==> config.mk <==
export PLATFORM = ihp-sg13g2
export DESIGN_NAME = nt_subckt_bist_driver_flat
export DESIGN_NICKNAME = d
export VERILOG_FILES = /design/src/rtl/nt_subckt_bist_driver_pkg.sv /design/src/rtl/nt_subckt_bist_driver_if.sv /design/src/rtl/nt_subckt_bist_driver_lfsr16.sv /design/src/rtl/nt_subckt_bist_driver.sv /design/src/flat_wrapper.sv
export SDC_FILE = /design/constraint.sdc
export NUM_CORES = 1
export LEC_CHECK = 0
export BUFFER_PORTS_ARGS = -buffer_cell sg13g2_buf_2
export CAP_MARGIN = 0
export CORE_ASPECT_RATIO = 0.75
export CORE_MARGIN = 17
export CORE_UTILIZATION = 34
export CTS_CLUSTER_SIZE = 8
export DETAILED_ROUTE_END_ITERATION = 7
export SYNTH_ARGS = -nofsm -noshare
export SYNTH_HDL_FRONTEND = slang
export SYNTH_HIERARCHICAL = 1
export SYNTH_SLANG_ARGS = --single-unit
==> constraint.sdc <==
create_clock -name CLK -period 1.9 [get_ports CLK]
set_clock_uncertainty 0.05 [all_clocks]
set_input_delay 0.38 -clock CLK [delete_from_list [all_inputs] [get_ports CLK]]
set_output_delay 0.38 -clock CLK [all_outputs]
set_load 0.005 [all_outputs]
==> src/rtl/nt_subckt_bist_driver_pkg.sv <==
// ============================================================================
// nt_bist_pkg : shared types and constants for the CUT BIST driver
// Revision    : 1.0
// ============================================================================
`default_nettype none

package nt_bist_pkg;

  localparam int          SIG_W         = 16;
  localparam logic [15:0] LFSR_TAPS     = 16'hB400;  // x^16+x^14+x^13+x^11+1
  localparam logic [15:0] SEED_ZERO_SUB = 16'hACE1;

  typedef enum logic [2:0] {
    ST_IDLE      = 3'd0,
    ST_RESET_DUT = 3'd1,
    ST_RUN       = 3'd2,
    ST_DRAIN     = 3'd3,
    ST_DONE      = 3'd4
  } state_e;

  function automatic logic [15:0] lfsr_step(input logic [15:0] v);
    return {v[14:0], ^(v & LFSR_TAPS)};
  endfunction

endpackage

`default_nettype wire

==> src/rtl/nt_subckt_bist_driver_if.sv <==
// ============================================================================
// nt_subckt_bist_driver_if : harness-side bus of the CUT BIST driver
// Revision                 : 1.0
// ============================================================================
`default_nettype none

interface nt_subckt_bist_driver_if
  import nt_bist_pkg::*;
#(
  parameter int N_IN  = 7,
  parameter int N_OUT = 1
);

  logic             start;
  logic [SIG_W-1:0] seed;
  logic [SIG_W-1:0] golden;
  logic [N_IN-1:0]  stim;
  logic             stim_valid;
  logic             dut_rst;
  logic [N_OUT-1:0] resp;
  logic             busy;
  logic             done;
  logic             pass;
  logic [SIG_W-1:0] signature;

  modport master (
    input  start, seed, golden, resp,
    output stim, stim_valid, dut_rst, busy, done, pass, signature
  );

  modport slave (
    output start, seed, golden, resp,
    input  stim, stim_valid, dut_rst, busy, done, pass, signature
  );

endinterface

`default_nettype wire

==> src/rtl/nt_subckt_bist_driver_lfsr16.sv <==
// ============================================================================
// nt_bist_lfsr16 : 16-bit Fibonacci shift register with load, enable and
//                  parallel XOR input (generator when xor_in=0, else MISR)
// Revision       : 1.0
// ============================================================================
`default_nettype none

module nt_bist_lfsr16
  import nt_bist_pkg::*;
(
  input  wire logic        clk,
  input  wire logic        rst,
  input  wire logic        load,
  input  wire logic [15:0] load_val,
  input  wire logic        en,
  input  wire logic [15:0] xor_in,
  output logic      [15:0] q
);

  logic [15:0] val_q, val_d;

  always_comb begin
    val_d = val_q;
    if (load)    val_d = load_val;
    else if (en) val_d = lfsr_step(val_q) ^ xor_in;
  end

  always_ff @(posedge clk) begin
    if (rst) val_q <= 16'h0000;
    else     val_q <= val_d;
  end

  assign q = val_q;

endmodule

`default_nettype wire

==> src/rtl/nt_subckt_bist_driver.sv <==
// ============================================================================
// nt_subckt_bist_driver : LFSR stimulus + MISR compaction BIST end for a CUT
// Revision              : 1.0
// ============================================================================
`default_nettype none

module nt_subckt_bist_driver
  import nt_bist_pkg::*;
#(
  parameter int N_IN      = 7,
  parameter int N_OUT     = 1,
  parameter int VEC_COUNT = 256,
  parameter int LAT       = 2
) (
  input  wire logic              CLK,
  input  wire logic              RST,
  nt_subckt_bist_driver_if.master bus
);

  localparam int CNT_W = $clog2(VEC_COUNT + LAT + 1);

  state_e           state_q, state_d;
  logic [CNT_W-1:0] cnt_q, cnt_d;
  logic [N_IN-1:0]  stim_q, stim_d;
  logic             stim_valid_q, stim_valid_d;
  logic             dut_rst_q, dut_rst_d;
  logic             busy_q, busy_d;
  logic             done_q, done_d;
  logic             pass_q, pass_d;
  logic [15:0]      signature_q, signature_d;
  logic [LAT-1:0]   cap_sr_q, cap_sr_d;

  logic        start_acc, gen_en, misr_en;
  logic [15:0] seed_eff, resp_ext, gen_q, misr_q, misr_after;
  logic        unused_gen_bits;

  nt_bist_lfsr16 u_gen (
    .clk(CLK), .rst(RST), .load(start_acc), .load_val(seed_eff),
    .en(gen_en), .xor_in(16'h0000), .q(gen_q)
  );

  nt_bist_lfsr16 u_misr (
    .clk(CLK), .rst(RST), .load(start_acc), .load_val(16'h0000),
    .en(misr_en), .xor_in(resp_ext), .q(misr_q)
  );

  assign unused_gen_bits = ^gen_q;

  always_comb begin
    start_acc  = (state_q == ST_IDLE) && bus.start;
    seed_eff   = (bus.seed == 16'h0000) ? SEED_ZERO_SUB : bus.seed;
    resp_ext   = 16'(bus.resp);
    misr_en    = cap_sr_q[LAT-1];
    // Value the MISR will hold after this edge; captured into signature on entering DONE.
    misr_after = misr_en ? (lfsr_step(misr_q) ^ resp_ext) : misr_q;

    state_d     = state_q;
    cnt_d       = cnt_q;
    gen_en      = 1'b0;
    signature_d = signature_q;
    pass_d      = pass_q;

    case (state_q)
      ST_IDLE: begin
        if (bus.start) begin
          state_d     = ST_RESET_DUT;
          cnt_d       = '0;
          signature_d = 16'h0000;
          pass_d      = 1'b0;
        end
      end
      ST_RESET_DUT: begin
        if (cnt_q == CNT_W'(1)) begin
          state_d = ST_RUN;
          cnt_d   = CNT_W'(1);
          gen_en  = 1'b1;
        end else begin
          cnt_d = cnt_q + CNT_W'(1);
        end
      end
      ST_RUN: begin
        if (cnt_q == CNT_W'(VEC_COUNT)) begin
          state_d = ST_DRAIN;
          cnt_d   = CNT_W'(1);
        end else begin
          cnt_d  = cnt_q + CNT_W'(1);
          gen_en = 1'b1;
        end
      end
      ST_DRAIN: begin
        if (cnt_q == CNT_W'(LAT)) begin
          state_d     = ST_DONE;
          signature_d = misr_after;
          pass_d      = (misr_after == bus.golden);
        end else begin
          cnt_d = cnt_q + CNT_W'(1);
        end
      end
      ST_DONE:  state_d = ST_IDLE;
      default:  state_d = ST_IDLE;
    endcase

    stim_d       = gen_en ? gen_q[N_IN-1:0] : '0;
    stim_valid_d = gen_en;
    dut_rst_d    = !((state_d == ST_RUN) || (state_d == ST_DRAIN));
    busy_d       = (state_d == ST_RESET_DUT) || (state_d == ST_RUN) || (state_d == ST_DRAIN);
    done_d       = (state_d == ST_DONE);
    cap_sr_d     = start_acc ? '0 : LAT'({cap_sr_q, stim_valid_q});
  end

  always_ff @(posedge CLK) begin
    if (RST) begin
      state_q      <= ST_IDLE;
      cnt_q        <= '0;
      stim_q       <= '0;
      stim_valid_q <= 1'b0;
      dut_rst_q    <= 1'b1;
      busy_q       <= 1'b0;
      done_q       <= 1'b0;
      pass_q       <= 1'b0;
      signature_q  <= 16'h0000;
      cap_sr_q     <= '0;
    end else begin
      state_q      <= state_d;
      cnt_q        <= cnt_d;
      stim_q       <= stim_d;
      stim_valid_q <= stim_valid_d;
      dut_rst_q    <= dut_rst_d;
      busy_q       <= busy_d;
      done_q       <= done_d;
      pass_q       <= pass_d;
      signature_q  <= signature_d;
      cap_sr_q     <= cap_sr_d;
    end
  end

  assign bus.stim       = stim_q;
  assign bus.stim_valid = stim_valid_q;
  assign bus.dut_rst    = dut_rst_q;
  assign bus.busy       = busy_q;
  assign bus.done       = done_q;
  assign bus.pass       = pass_q;
  assign bus.signature  = signature_q;

endmodule

`default_nettype wire
==> src/flat_wrapper.sv <==
// flat-port wrapper written by rule: the top's interface ports become plain ports
module nt_subckt_bist_driver_flat import nt_bist_pkg::*;
#(
  parameter int N_IN      = 7,
  parameter int N_OUT     = 1,
  parameter int VEC_COUNT = 256,
  parameter int LAT       = 2
)
  (CLK, RST, bus_start, bus_seed, bus_golden, bus_resp, bus_stim, bus_stim_valid, bus_dut_rst, bus_busy, bus_done, bus_pass, bus_signature);
  nt_subckt_bist_driver_if #(.N_IN(N_IN), .N_OUT(N_OUT)) bus_i ();
  input  wire logic CLK;
  input  wire logic RST;
  input wire logic [$bits(bus_i.start)-1:0] bus_start;
  input wire logic [$bits(bus_i.seed)-1:0] bus_seed;
  input wire logic [$bits(bus_i.golden)-1:0] bus_golden;
  input wire logic [$bits(bus_i.resp)-1:0] bus_resp;
  output wire logic [$bits(bus_i.stim)-1:0] bus_stim;
  output wire logic [$bits(bus_i.stim_valid)-1:0] bus_stim_valid;
  output wire logic [$bits(bus_i.dut_rst)-1:0] bus_dut_rst;
  output wire logic [$bits(bus_i.busy)-1:0] bus_busy;
  output wire logic [$bits(bus_i.done)-1:0] bus_done;
  output wire logic [$bits(bus_i.pass)-1:0] bus_pass;
  output wire logic [$bits(bus_i.signature)-1:0] bus_signature;
  assign bus_i.start = bus_start;
  assign bus_i.seed = bus_seed;
  assign bus_i.golden = bus_golden;
  assign bus_i.resp = bus_resp;
  assign bus_stim = bus_i.stim;
  assign bus_stim_valid = bus_i.stim_valid;
  assign bus_dut_rst = bus_i.dut_rst;
  assign bus_busy = bus_i.busy;
  assign bus_done = bus_i.done;
  assign bus_pass = bus_i.pass;
  assign bus_signature = bus_i.signature;
  nt_subckt_bist_driver #(.N_IN(N_IN), .N_OUT(N_OUT), .VEC_COUNT(VEC_COUNT), .LAT(LAT)) u_core (.CLK(CLK), .RST(RST), .bus(bus_i));
endmodule
# Word-level counts from Yosys, hierarchy flattened
# Index checks and enable logic that the tools add are counted.
# Widths: inputs -> output; s select.
[totals] wordCells=68 output_inout_bits=28 ff_bits=74
[op_classes] reduce_logical=16 n_bitwise=2 mux=23 n_eq_ne=14 add_sub_neg=1
[op_table] op="$mux 16" count=6
[op_table] op="$mux 9" count=4
[op_table] op="$pmux 9 s4" count=1
[op_table] op="$pmux 16 s2" count=1
[op_table] op="$reduce_xor 16->1" count=2
[op_table] op="$eq 16x16->1" count=1
[op_table] op="$logic_not 16->1" count=1
[op_table] op="$xor 16x1->16" count=1
[op_table] op="$eq 3x2->1 const B" count=4
[op_table] op="$mux 3" count=4
[op_table] op="$pmux 3 s4" count=1
[op_table] op="$add 9x1->9 const B" count=1
[op_table] op="$eq 9x1->1 const B" count=1
[op_table] op="$eq 9x2->1 const B" count=1
[op_table] op="$eq 9x9->1 const B" count=1
[op_table] op="$eq 3x1->1 const B" count=2
[op_table] op="$reduce_and 3->1" count=2
[op_table] op="$mux 1" count=4
[op_table] op="$ne 2x2->1 const B" count=2
[op_table] op="$pmux 1 s2" count=2
[op_table] op="$reduce_bool 2->1" count=2
[op_table] op="$reduce_bool 4->1" count=1
[op_table] op="$reduce_or 2->1" count=2
[op_table] op="$eq 3x3->1 const B" count=1
[op_table] op="other kinds (6)" count=8

# Logic depth before layout (Yosys ltp)
# Gate-level depths: netlist of run 1.
[depth] word_depth=6 depth_mapped=12 depth_no_buf=9

# By module
# The synthesis of run 1 kept the hierarchy.
[by_module_without_submodules] module="nt_subckt_bist_driver" area_each_um2=4632.2 instances=1 cells_per_inst=291 seq_area_each_um2=2008.5
[by_module_without_submodules] module="nt_bist_lfsr16" area_each_um2=1892.4 instances=2 cells_per_inst=128 seq_area_each_um2=783.8

# Worst setup path after synthesis of run 1
# No wires, ideal clock.
[synth_timing] path_kind="reg2reg" start="register u_core.cnt_q[3]" end="register u_core.u_gen.val_q[10] (netlist: u_core/u_gen/q[10])" path_slack_ns=0.347 arrival_time_ns=1.377 setup_time_ns=0.126 n_path_buf=2 stages_incl_launch_ff=12 path_cell_list="dfrbpq_1 or4_1 nor4_2 a21oi_2 nor3_2 and2_1 buf_8 buf_8 nor2_1 a21oi_1 nand2b_1 a21oi_1"
[synth_via] elab_chain_cells=4
[synth_lines] item="start: declaration" line="nt_subckt_bist_driver.sv:23" text="logic [CNT_W-1:0] cnt_q, cnt_d;"
[synth_lines] item="start signal: assignment" line="nt_subckt_bist_driver.sv:125" text="cnt_q <= cnt_d;"
[synth_lines] item="$eq 9x9->1 or $eq 9x1->1 (tied branches)" line="nt_subckt_bist_driver.sv:82, nt_subckt_bist_driver.sv:73"
[synth_lines] item="$mux 1 (on tied branches)" line="nt_subckt_bist_driver.sv:82, nt_subckt_bist_driver.sv:73"
[synth_lines] item="$pmux 1 s2 *" line="nt_subckt_bist_driver.sv:63" text="case (state_q)"
[synth_lines] item="via u_core.gen_en" line="nt_subckt_bist_driver.sv:33" text="logic start_acc, gen_en, misr_en;"
[synth_lines] item="$reduce_bool 2->1 (no source line) *"
[synth_lines] item="end signal: assignment" line="nt_subckt_bist_driver_lfsr16.sv:30" text="else val_q <= val_d;"
[synth_lines] item="end: declaration" line="nt_subckt_bist_driver_lfsr16.sv:20" text="logic [15:0] val_q, val_d;"
# Mark *: on every way through the listed nets, which the timed path passes. The rest lies on a longest branch.
# A chain may end at the register's enable or synchronous reset.

# Worst setup path after layout of run 1
[layout_timing] start="register u_core.cnt_q[3]" end="register u_core.u_gen.val_q[2] (netlist: u_core/u_gen/q[2])"
# The elaborated chain is that of the path after synthesis.

==> results.ini, run 1 <==
[place]
gp_congestion=0.442
dpl.cell_count=737
portBuffers=63
post-dp-hpwl_um=12100
dpl_cell_area_sq_um=9760

[cts]
cts_sinks=73
cts_tree=done
clk_latency_ns=0.29
cts_setup_buffers=0
htree_levels=4
clk_pin_slew_ns=0.03
cts_buffer_depth=2
cts-buffers-inserted=17
ctsRootBufferMaster=buf_8

[sta]
worst_pin_slew_ns=0.362
max_freq_ghz=0.562
setup_violations=0
hold_violations=0
fin_crit_ns=1.78
slew_viol_final=0
drv_fanout=1
fin_crit_sh_pct=93.6
hold_ws_ns=0.217
relSlewSlack_pct=85.6
rsz0062_at_grt=yes

[pwr]
total_power_w=0.00446
max-vdd-ir-drop_mv=6.93
power_frac_seq_pct=49.7
p_leak_nw=882
power_density_nw_per_um2=423
share_comb_of_total_power_pct=9.9
netSwitchingFraction_pct=18.5
p_sw_w=0.000824
pwr-share-clk_pct=40.4
intPower_w=0.00363

[synthesis]
synth_ff_type=dfrbpq_1
synthDistinctLibCells=32
postSynthCellCount=547
synth_top_area_share_pct=42.5
yosysMostFrequentCell=a21oi_1
yosys.area_share.simple_pct=23.2
synthTopCellsByCount=a21oi_1, dfrbpq_1, nand2_1, xnor2_1, nor2_1
synth_comb_area_leader=simple AND/OR/NAND/NOR gates
syn-cell-area_sq_um=8420
synth_mux_area_share_pct=4.74
yosys_warnings=6
synth_seq_cells=73
synth_compound_area_share_pct=11.9
post_synth_xor_area_fraction_pct=11.0
synth_top_area_cell=dfrbpq_1
seq_area_frac_synth_pct=42.5
synthTopCellsByArea=dfrbpq_1, a21oi_1, xnor2_1
syn_avg_cell_area_sq_um=15.4

[flow_run]
drv_cap=0

[final_layout]
n_fill_cell=1496
nets=792
finalInstanceArea_sq_um=10500
area_growth_pct=25.3
diodes=0
layoutNonFillerInstCount=761
final_layout_size_suffix_gt1_share_pct=12.0

[critical_path]
r2r-end=u_core/u_gen/q[2]$_SDFFE_PP0P_
path_max_fanout=8
end_kind=flop
required_ns=2.01
rrSetupSlack_ns=0.12
reg2reg_from=u_core/cnt_q[3]$_SDFFE_PP0P_
arrival_ns=1.89
critPathCapture=u_core/u_gen/q[2]$_SDFFE_PP0P_
start_kind=flop
crit_path_start=u_core/cnt_q[3]$_SDFFE_PP0P_
rr_worst_depth=10
path_class=reg2reg

[drt]
wl_per_cell_um=20.2
vias_per_cell=5.17
wl_metal3_um=6910
ant_nets=0
metal4_length_um=254
routed_wl_um=15300
num_vias=3935
drc=0
dr.pass1.iters=4
metal2_length_um=8170
drtIter0Drc=147

[floorplan]
initial_core_util_pct=35.2
taps=0
core_sq_um=23900
die_area_sq_um=36700
io-pin-count=64
die_y_um=170
die_w_um=216
fp-row-count=35

[global_route]
grt_util_all_layers_pct=5.82
grt-busiest-layer=Metal2
use_metal2_pct=14.1
grtUsagemetal3_pct=9.62
grt.overflow.total=0
antenna_found_initial=0
grt_pass1_wl_um=24900
grt_max_degree=17
gr-usage-metal4_pct=0
grt_pass1_vias=4067

[worst_hold_path]
worstHoldPathType=reg2reg

[outcome]
status=complete, but fails checks
violations=max-fanout violations

sequential cells by signal, indices dropped and copies added, names as in the netlist:
signal                 count
u_core/bus.stim            7
u_core/bus.pass            1
u_core/bus.stim_valid      1
u_core/cnt_q               9
u_core/state_q             2
u_core/cap_sr_q            2
u_core/u_misr/q           16
u_core/bus.done            1
u_core/bus.dut_rst         1
u_core/bus.busy            1
u_core/bus.signature      16
u_core/u_gen/q            16
what timing repair did:
| item | CTS | global route |
|---|---|---|
| hold buffers | 0 | 0 |
| resized for setup | 0 | 1 |
| setup endpoints to repair | 0 | 12 |
placed cells by master (no fill, tap or decap):
| cell | synthesis | routed |
|---|---|---|
| buf_16 | 0 | 16 |
| and2_1 | 13 | 12 |
| or4_2 | 1 | 1 |
| nor3_1 | 5 | 5 |
| nand3_1 | 26 | 26 |
| nand2b_1 | 39 | 39 |
| nor2b_1 | 2 | 2 |
| a21oi_1 | 94 | 94 |
| nor4_1 | 9 | 9 |
| and2_2 | 0 | 1 |
| tielo | 1 | 47 |
| buf_4 | 3 | 1 |
| buf_8 | 7 | 1 |
| and3_1 | 4 | 4 |
| nor3_2 | 2 | 2 |
| and4_1 | 1 | 1 |
| buf_1 | 14 | 47 |
| o21ai_1 | 15 | 15 |
| tiehi | 3 | 73 |
| nand4_1 | 9 | 9 |
| nand2_1 | 55 | 55 |
| nor2_1 | 43 | 43 |
| or3_2 | 1 | 1 |
| xnor2_1 | 55 | 55 |
| or4_1 | 3 | 3 |
| nor4_2 | 1 | 1 |
| a21oi_2 | 1 | 1 |
| dfrbpq_1 | 73 | 73 |
| xor2_1 | 9 | 9 |
| mux2_1 | 22 | 22 |
| and4_2 | 1 | 1 |
| nand3b_1 | 5 | 5 |
| inv_1 | 15 | 22 |
| buf_2 | 15 | 65 |
power by group through the flow:
stage          clock (W)  combinational (W)  sequential, W
6_report         0.00180           0.000441        0.00221
5_1_grt          0.00190           0.000497        0.00222
4_1_cts          0.00184           0.000438        0.00221
2_1_floorplan          0           0.000343        0.00221
3_3_place_gp           0           0.000430        0.00223
3_5_place_dp           0           0.000434        0.00223
final cells by class:
cell class / count / area (sq um) / share of cell area (%)
clock inverter: 7 / 38.1 / 0.361
multi-input combinational: 416 / 4290 / 40.6
tie: 120 / 871 / 8.26
inverter: 15 / 81.6 / 0.774
sequential: 73 / 3580 / 33.9
timing repair buffer: 113 / 945 / 8.96
clock buffer: 17 / 749 / 7.10
cells by family (layout without fill, tap and decap cells):
family,after synthesis,in the layout
xor gates and xnor gates,64,64
other,4,120
DFF,73,73
AOI/OAI and AO/OA,110,110
buffers and inverters,54,152
and+or+nand+nor,220,220
muxes,22,22
layer usage:
layer / vias up / part of all wire [%]
Metal5: - / 0
Metal1: 2197 / -
Metal2: 1693 / 53
Metal4: 0 / 1.7
Metal3: 45 / 45
stage by stage:
stage                     setup slack [ns]  TNS (ns)  util [%]
after global placement               0.211         0      40.8
after global routing               -0.0193   -0.0709      44.1
after detailed placement            0.0846         0      40.8
final                                0.122         0      44.1
after floorplan                      0.347         0         -
after CTS                           0.0798         0      44.0
worst min-delay path by stage:
stage	startpoint	endpoint	slack [ns]	depth (start not counted)
global placement	u_core/cap_sr_q[0]$_SDFF_PP0_	u_core/cap_sr_q[1]$_SDFF_PP0_	0.20	1
finish	u_core/cap_sr_q[0]$_SDFF_PP0_	u_core/cap_sr_q[1]$_SDFF_PP0_	0.22	1
floorplan	u_core/cap_sr_q[0]$_SDFF_PP0_	u_core/cap_sr_q[1]$_SDFF_PP0_	0.19	1
global route	bus_seed[8]	u_core/u_gen/q[8]$_SDFFE_PP0P_	0.23	3
CTS	u_core/cap_sr_q[0]$_SDFF_PP0_	u_core/cap_sr_q[1]$_SDFF_PP0_	0.22	1
detailed placement	u_core/cap_sr_q[0]$_SDFF_PP0_	u_core/cap_sr_q[1]$_SDFF_PP0_	0.21	1
critical path, cell delays in order (launching register included):
cell,delay (ns)
dfrbpq_1,0.22
or4_1,0.28
nor4_2,0.16
a21oi_2,0.13
nor3_2,0.15
and2_2,0.19
buf_1,0.17
nor2_1,0.07
a21oi_1,0.09
nand2b_1,0.07
a21oi_1,0.08
Power figures use the tool's default switching activity.
==> run 2: changes to the inputs <==
- PLACE_DENSITY: default -> 0.53
==> run 2 against run 1 <==
  * The run still ends with max-fanout violations unresolved
  * Worst hold slack got worse by 0.0061 ns
  * Critical path depth stayed put
  * Non-clock buffer count fell by 1
  * Largest cell class unchanged
==> results.ini, run 2 (same netlist as run 1, synthesis figures left out) <==
[floorplan]
taps=0  ; unchanged
initial_core_util_pct=35.2  ; unchanged
fp-row-count=35  ; unchanged
die_area_sq_um=36700  ; unchanged
die_w_um=216  ; unchanged
die_y_um=170  ; unchanged
core_sq_um=23900  ; unchanged
io-pin-count=64  ; unchanged

[critical_path]
start_kind=flop
critPathMaxStageDelay_ns=0.28  ; about the same
arrival_ns=1.83  ; -0.06 ns
critical-path-top-delay-family=simple AND/OR/NAND/NOR gates
worst-path-buf-inv=1  ; unchanged
rrSetupSlack_ns=0.18  ; +0.06 ns
rr_worst_depth=10  ; unchanged
cp_common_cell=a21oi_1
path_class=reg2reg
path_max_fanout=7  ; -1
required_ns=2.01  ; about the same
r2r-end=u_core/u_gen/q[13]$_SDFFE_PP0P_
cp_slowest_cell=or4_1
reg2reg_from=u_core/cnt_q[3]$_SDFFE_PP0P_
cp.depth=10  ; unchanged
end_kind=flop
cp_cell_sequence=or4_1, nor4_2, a21oi_2, nor3_2, and2_2, buf_1, nor2_1, a21oi_1, nand2b_1, a21oi_1

[cts]
cts_setup_buffers=0  ; unchanged
htree_levels=4  ; unchanged
ctsRootBufferMaster=buf_8
cts-buffers-inserted=17  ; unchanged
clk_pin_slew_ns=0.03  ; about the same
cts_tree=done
cts_sinks=73  ; unchanged
cts_buffer_depth=2  ; unchanged
clk_latency_ns=0.30  ; about the same

[final_layout]
mostFrequentLayoutCells=a21oi_1, dfrbpq_1, tiehi
layoutNonFillerInstCount=760  ; -0.13%
final_layout_size_suffix_gt1_share_pct=11.7  ; -0.25 points
fin_util_pct=44.0  ; -0.068 points
area_growth_pct=25.1
final_common_cell=a21oi_1
nets=791  ; -0.13%
diodes=0  ; unchanged
n_fill_cell=1487  ; -0.60%

[place]
dp_slack_ns=0.157  ; +0.0725 ns
post-dp-hpwl_um=12600  ; +4.5%
gp_congestion=0.473  ; +7.0%
dpl.cell_count=736  ; -0.14%
portBuffers=63  ; unchanged

[global_route]
grt_max_degree=17  ; unchanged
grt.overflow.total=0  ; unchanged
grt_util_all_layers_pct=6.20  ; +0.38 points
grt_pass1_wl_um=26300  ; +5.6%
grt_pass1_vias=4143  ; +1.9%
antenna_found_initial=0  ; unchanged

[worst_hold_path]
worstHoldPathType=reg2reg
holdPathStages=1  ; unchanged
min_to=u_core/cap_sr_q[1]$_SDFF_PP0_
min_from=u_core/cap_sr_q[0]$_SDFF_PP0_

[outcome]
status=complete, but fails checks
violations=max-fanout violations

[sta]
hold_ws_ns=0.211  ; -0.00609 ns
setup_ws_ns=0.178  ; +0.0560 ns
setup_tns_ns=0  ; unchanged
worst_pin_slew_ns=0.328  ; -0.0340 ns
max_freq_ghz=0.581  ; +3.3%
drv_fanout=1  ; unchanged
fin_crit_ns=1.72  ; -0.0560 ns
hold_violations=0  ; unchanged
setup_violations=0  ; unchanged
relSlewSlack_pct=86.9  ; +1.4 points
fin_crit_sh_pct=90.6  ; -2.9 points
slew_viol_final=0  ; unchanged
rsz0062_at_grt=no

[drt]
dr.pass1.iters=4  ; unchanged
vias_per_cell=5.18  ; +0.21%
num_vias=3938  ; +0.076%
routed_wl_um=16100  ; +5.0%
wl_per_cell_um=21.2  ; +5.1%
ant_nets=0  ; unchanged
drtIter0Drc=172  ; +17%
drc=0  ; unchanged

[pwr]
power_density_nw_per_um2=424  ; +0.37%
max-vdd-ir-drop_mv=7.33  ; +5.8%
p_leak_nw=885  ; +0.36%

[flow_run]
drv_cap=0  ; unchanged

run 2: cell count changes in the layout (fill, tap and decap cells not counted), sizes merged:
cell,before,now
buf,130,129
run 2: worst max path at each step:
stage                                            start                              end  slack (ns)
after CTS                 u_core/cnt_q[3]$_SDFFE_PP0P_  u_core/u_gen/q[13]$_SDFFE_PP0P_        0.13
after floorplan           u_core/cnt_q[3]$_SDFFE_PP0P_  u_core/u_gen/q[10]$_SDFFE_PP0P_        0.35
final                     u_core/cnt_q[3]$_SDFFE_PP0P_  u_core/u_gen/q[13]$_SDFFE_PP0P_        0.18
after detailed placement  u_core/cnt_q[3]$_SDFFE_PP0P_  u_core/u_gen/q[13]$_SDFFE_PP0P_        0.16
after global routing      u_core/cnt_q[3]$_SDFFE_PP0P_  u_core/u_gen/q[13]$_SDFFE_PP0P_        0.01
after global placement    u_core/cnt_q[3]$_SDFFE_PP0P_  u_core/u_gen/q[13]$_SDFFE_PP0P_        0.21
run 2: final cells by class:
| class | count | area (sq um) | area share (%) |
|---|---|---|---|
| flip-flops and latches | 73 | 3580 | 34.0 |
| multi-input cells | 416 | 4290 | 40.7 |
| tie cells | 120 | 871 | 8.27 |
| clock buffers | 17 | 749 | 7.12 |
| inverters | 15 | 81.6 | 0.775 |
| repair buffers | 112 | 929 | 8.82 |
| clock inverters | 7 | 38.1 | 0.362 |
run 2: what timing repair did:
action,in CTS,in global routing
hold buffers,0,0
endpoints found under the setup margin,0,9
gates resized for setup,0,2
run 2: worst reg2reg max path: cells and delay by family (launching register included):
| kind | cells | stage delay [ns] |
|---|---|---|
| flip-flops | 1 | 0.23 |
| buffers and inverters | 1 | 0.16 |
| AO/OA/AOI/OAI | 3 | 0.28 |
| AND/OR/NAND/NOR | 6 | 0.87 |
run 2: stage by stage:
step / cell area, sq um / power, W
4_1_cts: 10500 / 0.00451
2_1_floorplan: 9260 / 0.00256
3_5_place_dp: 9740 / 0.00267
6_report: 10500 / 0.00447
5_1_grt: 10500 / 0.00465
3_3_place_gp: 9740 / 0.00267
run 2: metal layers:
| layer | part of all wire [%] | track usage, % | wire length [um] | vias up |
|---|---|---|---|---|
| Metal5 | 0 | 0 | 0 | - |
| Metal4 | 1.4 | 0.156 | 225 | 0 |
| Metal3 | 45 | 10.3 | 7310 | 40 |
| Metal2 | 53 | 14.8 | 8570 | 1700 |
| Metal1 | - | - | - | 2198 |
run 2: power breakdown:
part / internal (W) / total, W / switching (W)
clock network: 0.00127 / 0.00181 / 0.000544
logic: 0.000202 / 0.000440 / 0.000238
registers: 0.00216 / 0.00221 / 0.0000512
==> run 3: changes to the inputs <==
- REMOVE_ABC_BUFFERS: default -> 1
- SETUP_SLACK_MARGIN: default -> 0.1
==> run 3 against run 2 <==
  * The run still ends with max-fanout violations unresolved
  * Sequential share of layout area down 0.17 points
  * Sequential power about the same
  * Via count up 2.5%
  * Register-to-register slack better by 0.04 ns
  * Highest routed layer unchanged
  * Sequential cell count unchanged
  * Count of clock-buffer cells in the layout unchanged
  * Combinational power up 1%
  * Cell area up 0.50%
  * Maximum frequency up 2.4%
  * Routed wire length up 2.0%
  * Global-route usage about the same
  * Worst hold slack better by 0.0056 ns
==> results.ini, run 3 (same netlist as run 1, synthesis figures left out) <==
[floorplan]
die_area_sq_um=36700  ; unchanged
die_y_um=170  ; unchanged
taps=0  ; unchanged
die_w_um=216  ; unchanged
core_sq_um=23900  ; unchanged
initial_core_util_pct=35.2  ; unchanged
io-pin-count=64  ; unchanged
fp-row-count=35  ; unchanged

[drt]
ant_nets=0  ; unchanged
drc=0  ; unchanged
num_vias=4036  ; +2.5%
drtIter0Drc=181  ; +5.2%
dr.pass1.iters=4  ; unchanged
vias_per_cell=5.27  ; +1.7%
routed_wl_um=16400  ; +2.0%
wl_per_cell_um=21.4  ; +1.2%

[final_layout]
nets=797  ; +0.76%
seqCellArea_sq_um=3580  ; unchanged
diodes=0  ; unchanged
final_common_cell=a21oi_1
multiInputGateArea_sq_um=4290  ; unchanged
n_fill_cell=1492  ; +0.34%
finalInstanceArea_sq_um=10600  ; +0.50%
mostFrequentLayoutCells=a21oi_1, dfrbpq_1, tiehi
area_growth_pct=25.7
final_layout_size_suffix_gt1_share_pct=12.3  ; +0.56 points
layoutNonFillerInstCount=766  ; +0.79%
fin_util_pct=44.2  ; +0.22 points

[critical_path]
reg2reg_from=u_core/cnt_q[5]$_SDFFE_PP0P_
start_kind=flop
cp_common_cell=a21oi_1
arrival_ns=1.80  ; -0.03 ns
crit_path_start=u_core/cnt_q[5]$_SDFFE_PP0P_
required_ns=2.02  ; about the same
path_class=reg2reg
end_kind=flop
path_max_fanout=8  ; +1
cp_slowest_cell=or4_1
critPathMaxStageDelay_ns=0.26  ; -0.02 ns
cp_cell_sequence=or4_1, or4_2, o21ai_1, and2_2, buf_2, nor2_1, a21oi_1, nand2b_1, a21oi_1

[worst_hold_path]
worstHoldPathType=reg2reg
min_from=u_core/cap_sr_q[0]$_SDFF_PP0_

[sta]
slew_viol_final=0  ; unchanged
hold_ws_ns=0.217  ; +0.00561 ns
setup_violations=0  ; unchanged
drv_fanout=1  ; unchanged
worst_pin_slew_ns=0.335  ; +0.00723 ns
fin_crit_ns=1.68  ; -0.0395 ns
rsz0062_at_grt=no
fin_crit_sh_pct=88.6  ; -2.1 points
max_freq_ghz=0.594  ; +2.4%
hold_violations=0  ; unchanged
relSlewSlack_pct=86.6  ; -0.29 points

[outcome]
status=complete, but fails checks
violations=max-fanout violations

[pwr]
total_power_w=0.00448  ; +0.30%
p_leak_nw=881  ; -0.46%
power_density_nw_per_um2=423  ; -0.20%
max-vdd-ir-drop_mv=6.23  ; -15%

[cts]
clk_latency_ns=0.30  ; about the same
ctsRootBufferMaster=buf_8
htree_levels=4  ; unchanged
cts_sinks=73  ; unchanged
cts-buffers-inserted=17  ; unchanged
cts_buffer_depth=2  ; unchanged
clk_pin_slew_ns=0.03  ; about the same
cts_tree=done
cts_hold_buf=0  ; unchanged

[global_route]
grt_max_degree=17  ; unchanged
antenna_found_initial=0  ; unchanged
grt_pass1_vias=4207  ; +1.5%
grt.overflow.total=0  ; unchanged
grt_util_all_layers_pct=6.17  ; -0.029 points
grt_pass1_wl_um=26100  ; -1.0%

[place]
dpl.cell_count=740  ; +0.54%
gp_congestion=0.494  ; +4.4%
dpl_cell_area_sq_um=9770  ; +0.34%
portBuffers=63  ; unchanged
post-dp-hpwl_um=12800  ; +1.7%

[flow_run]
drv_cap=0  ; unchanged

[run 3: stage by stage]
| stage | setup slack, ns | setup TNS, ns |
|---|---|---|
| floorplan | -0.570 | -13.75 |
| global placement | 0.186 | 0 |
| detailed placement | 0.167 | 0 |
| CTS | 0.154 | 0 |
| global route | 0.0988 | 0 |
| finish | 0.217 | 0 |
[run 3: power by group]
| part | internal (W) | switching [W] | total [W] |
|---|---|---|---|
| logic | 0.000205 | 0.000240 | 0.000445 |
| clock network | 0.00127 | 0.000551 | 0.00182 |
| registers | 0.00216 | 0.0000519 | 0.00221 |
[run 3: timing repair]
| action | CTS | global route |
|---|---|---|
| setup buffers | 0 | 2 |
| resized for setup | 0 | 5 |
| endpoints found under the setup margin | 0 | 15 |
[run 3: routing by layer]
metal	global-route usage (%)	wire length [um]	vias up
Metal1	-	-	2213
Metal2	14.5	8520	1747
Metal3	10.5	7590	76
Metal4	0.0601	317	0
Metal5	0	0	-
[run 3: critical path, delay by kind of cell (launching register included)]
kind / cells / cell delay [ns]
and+or+nand+nor: 5 / 0.81
AOI/OAI and AO/OA: 3 / 0.32
DFF: 1 / 0.21
buffers and inverters: 1 / 0.14
[run 3: area by class of cell]
cell class                 count  share of cell area, %
multi-input combinational    416                   40.5
clock inverter                 7                  0.360
inverter                      15                  0.771
tie                          120                   8.23
sequential                    73                   33.8
timing repair buffer         118                   9.27
clock buffer                  17                   7.08
[run 3: path summary, 6_finish.rpt]
kind / to / cells past startpoint / slack [ns]
worst min-delay path: u_core/cap_sr_q[1]$_SDFF_PP0_ / 1 / 0.22
worst max register to register: u_core/u_gen/q[14]$_SDFFE_PP0P_ / 9 / 0.22
worst max-delay path: u_core/u_gen/q[14]$_SDFFE_PP0P_ / 9 / 0.22
worst min register to register: u_core/cap_sr_q[1]$_SDFF_PP0_ / 1 / 0.22
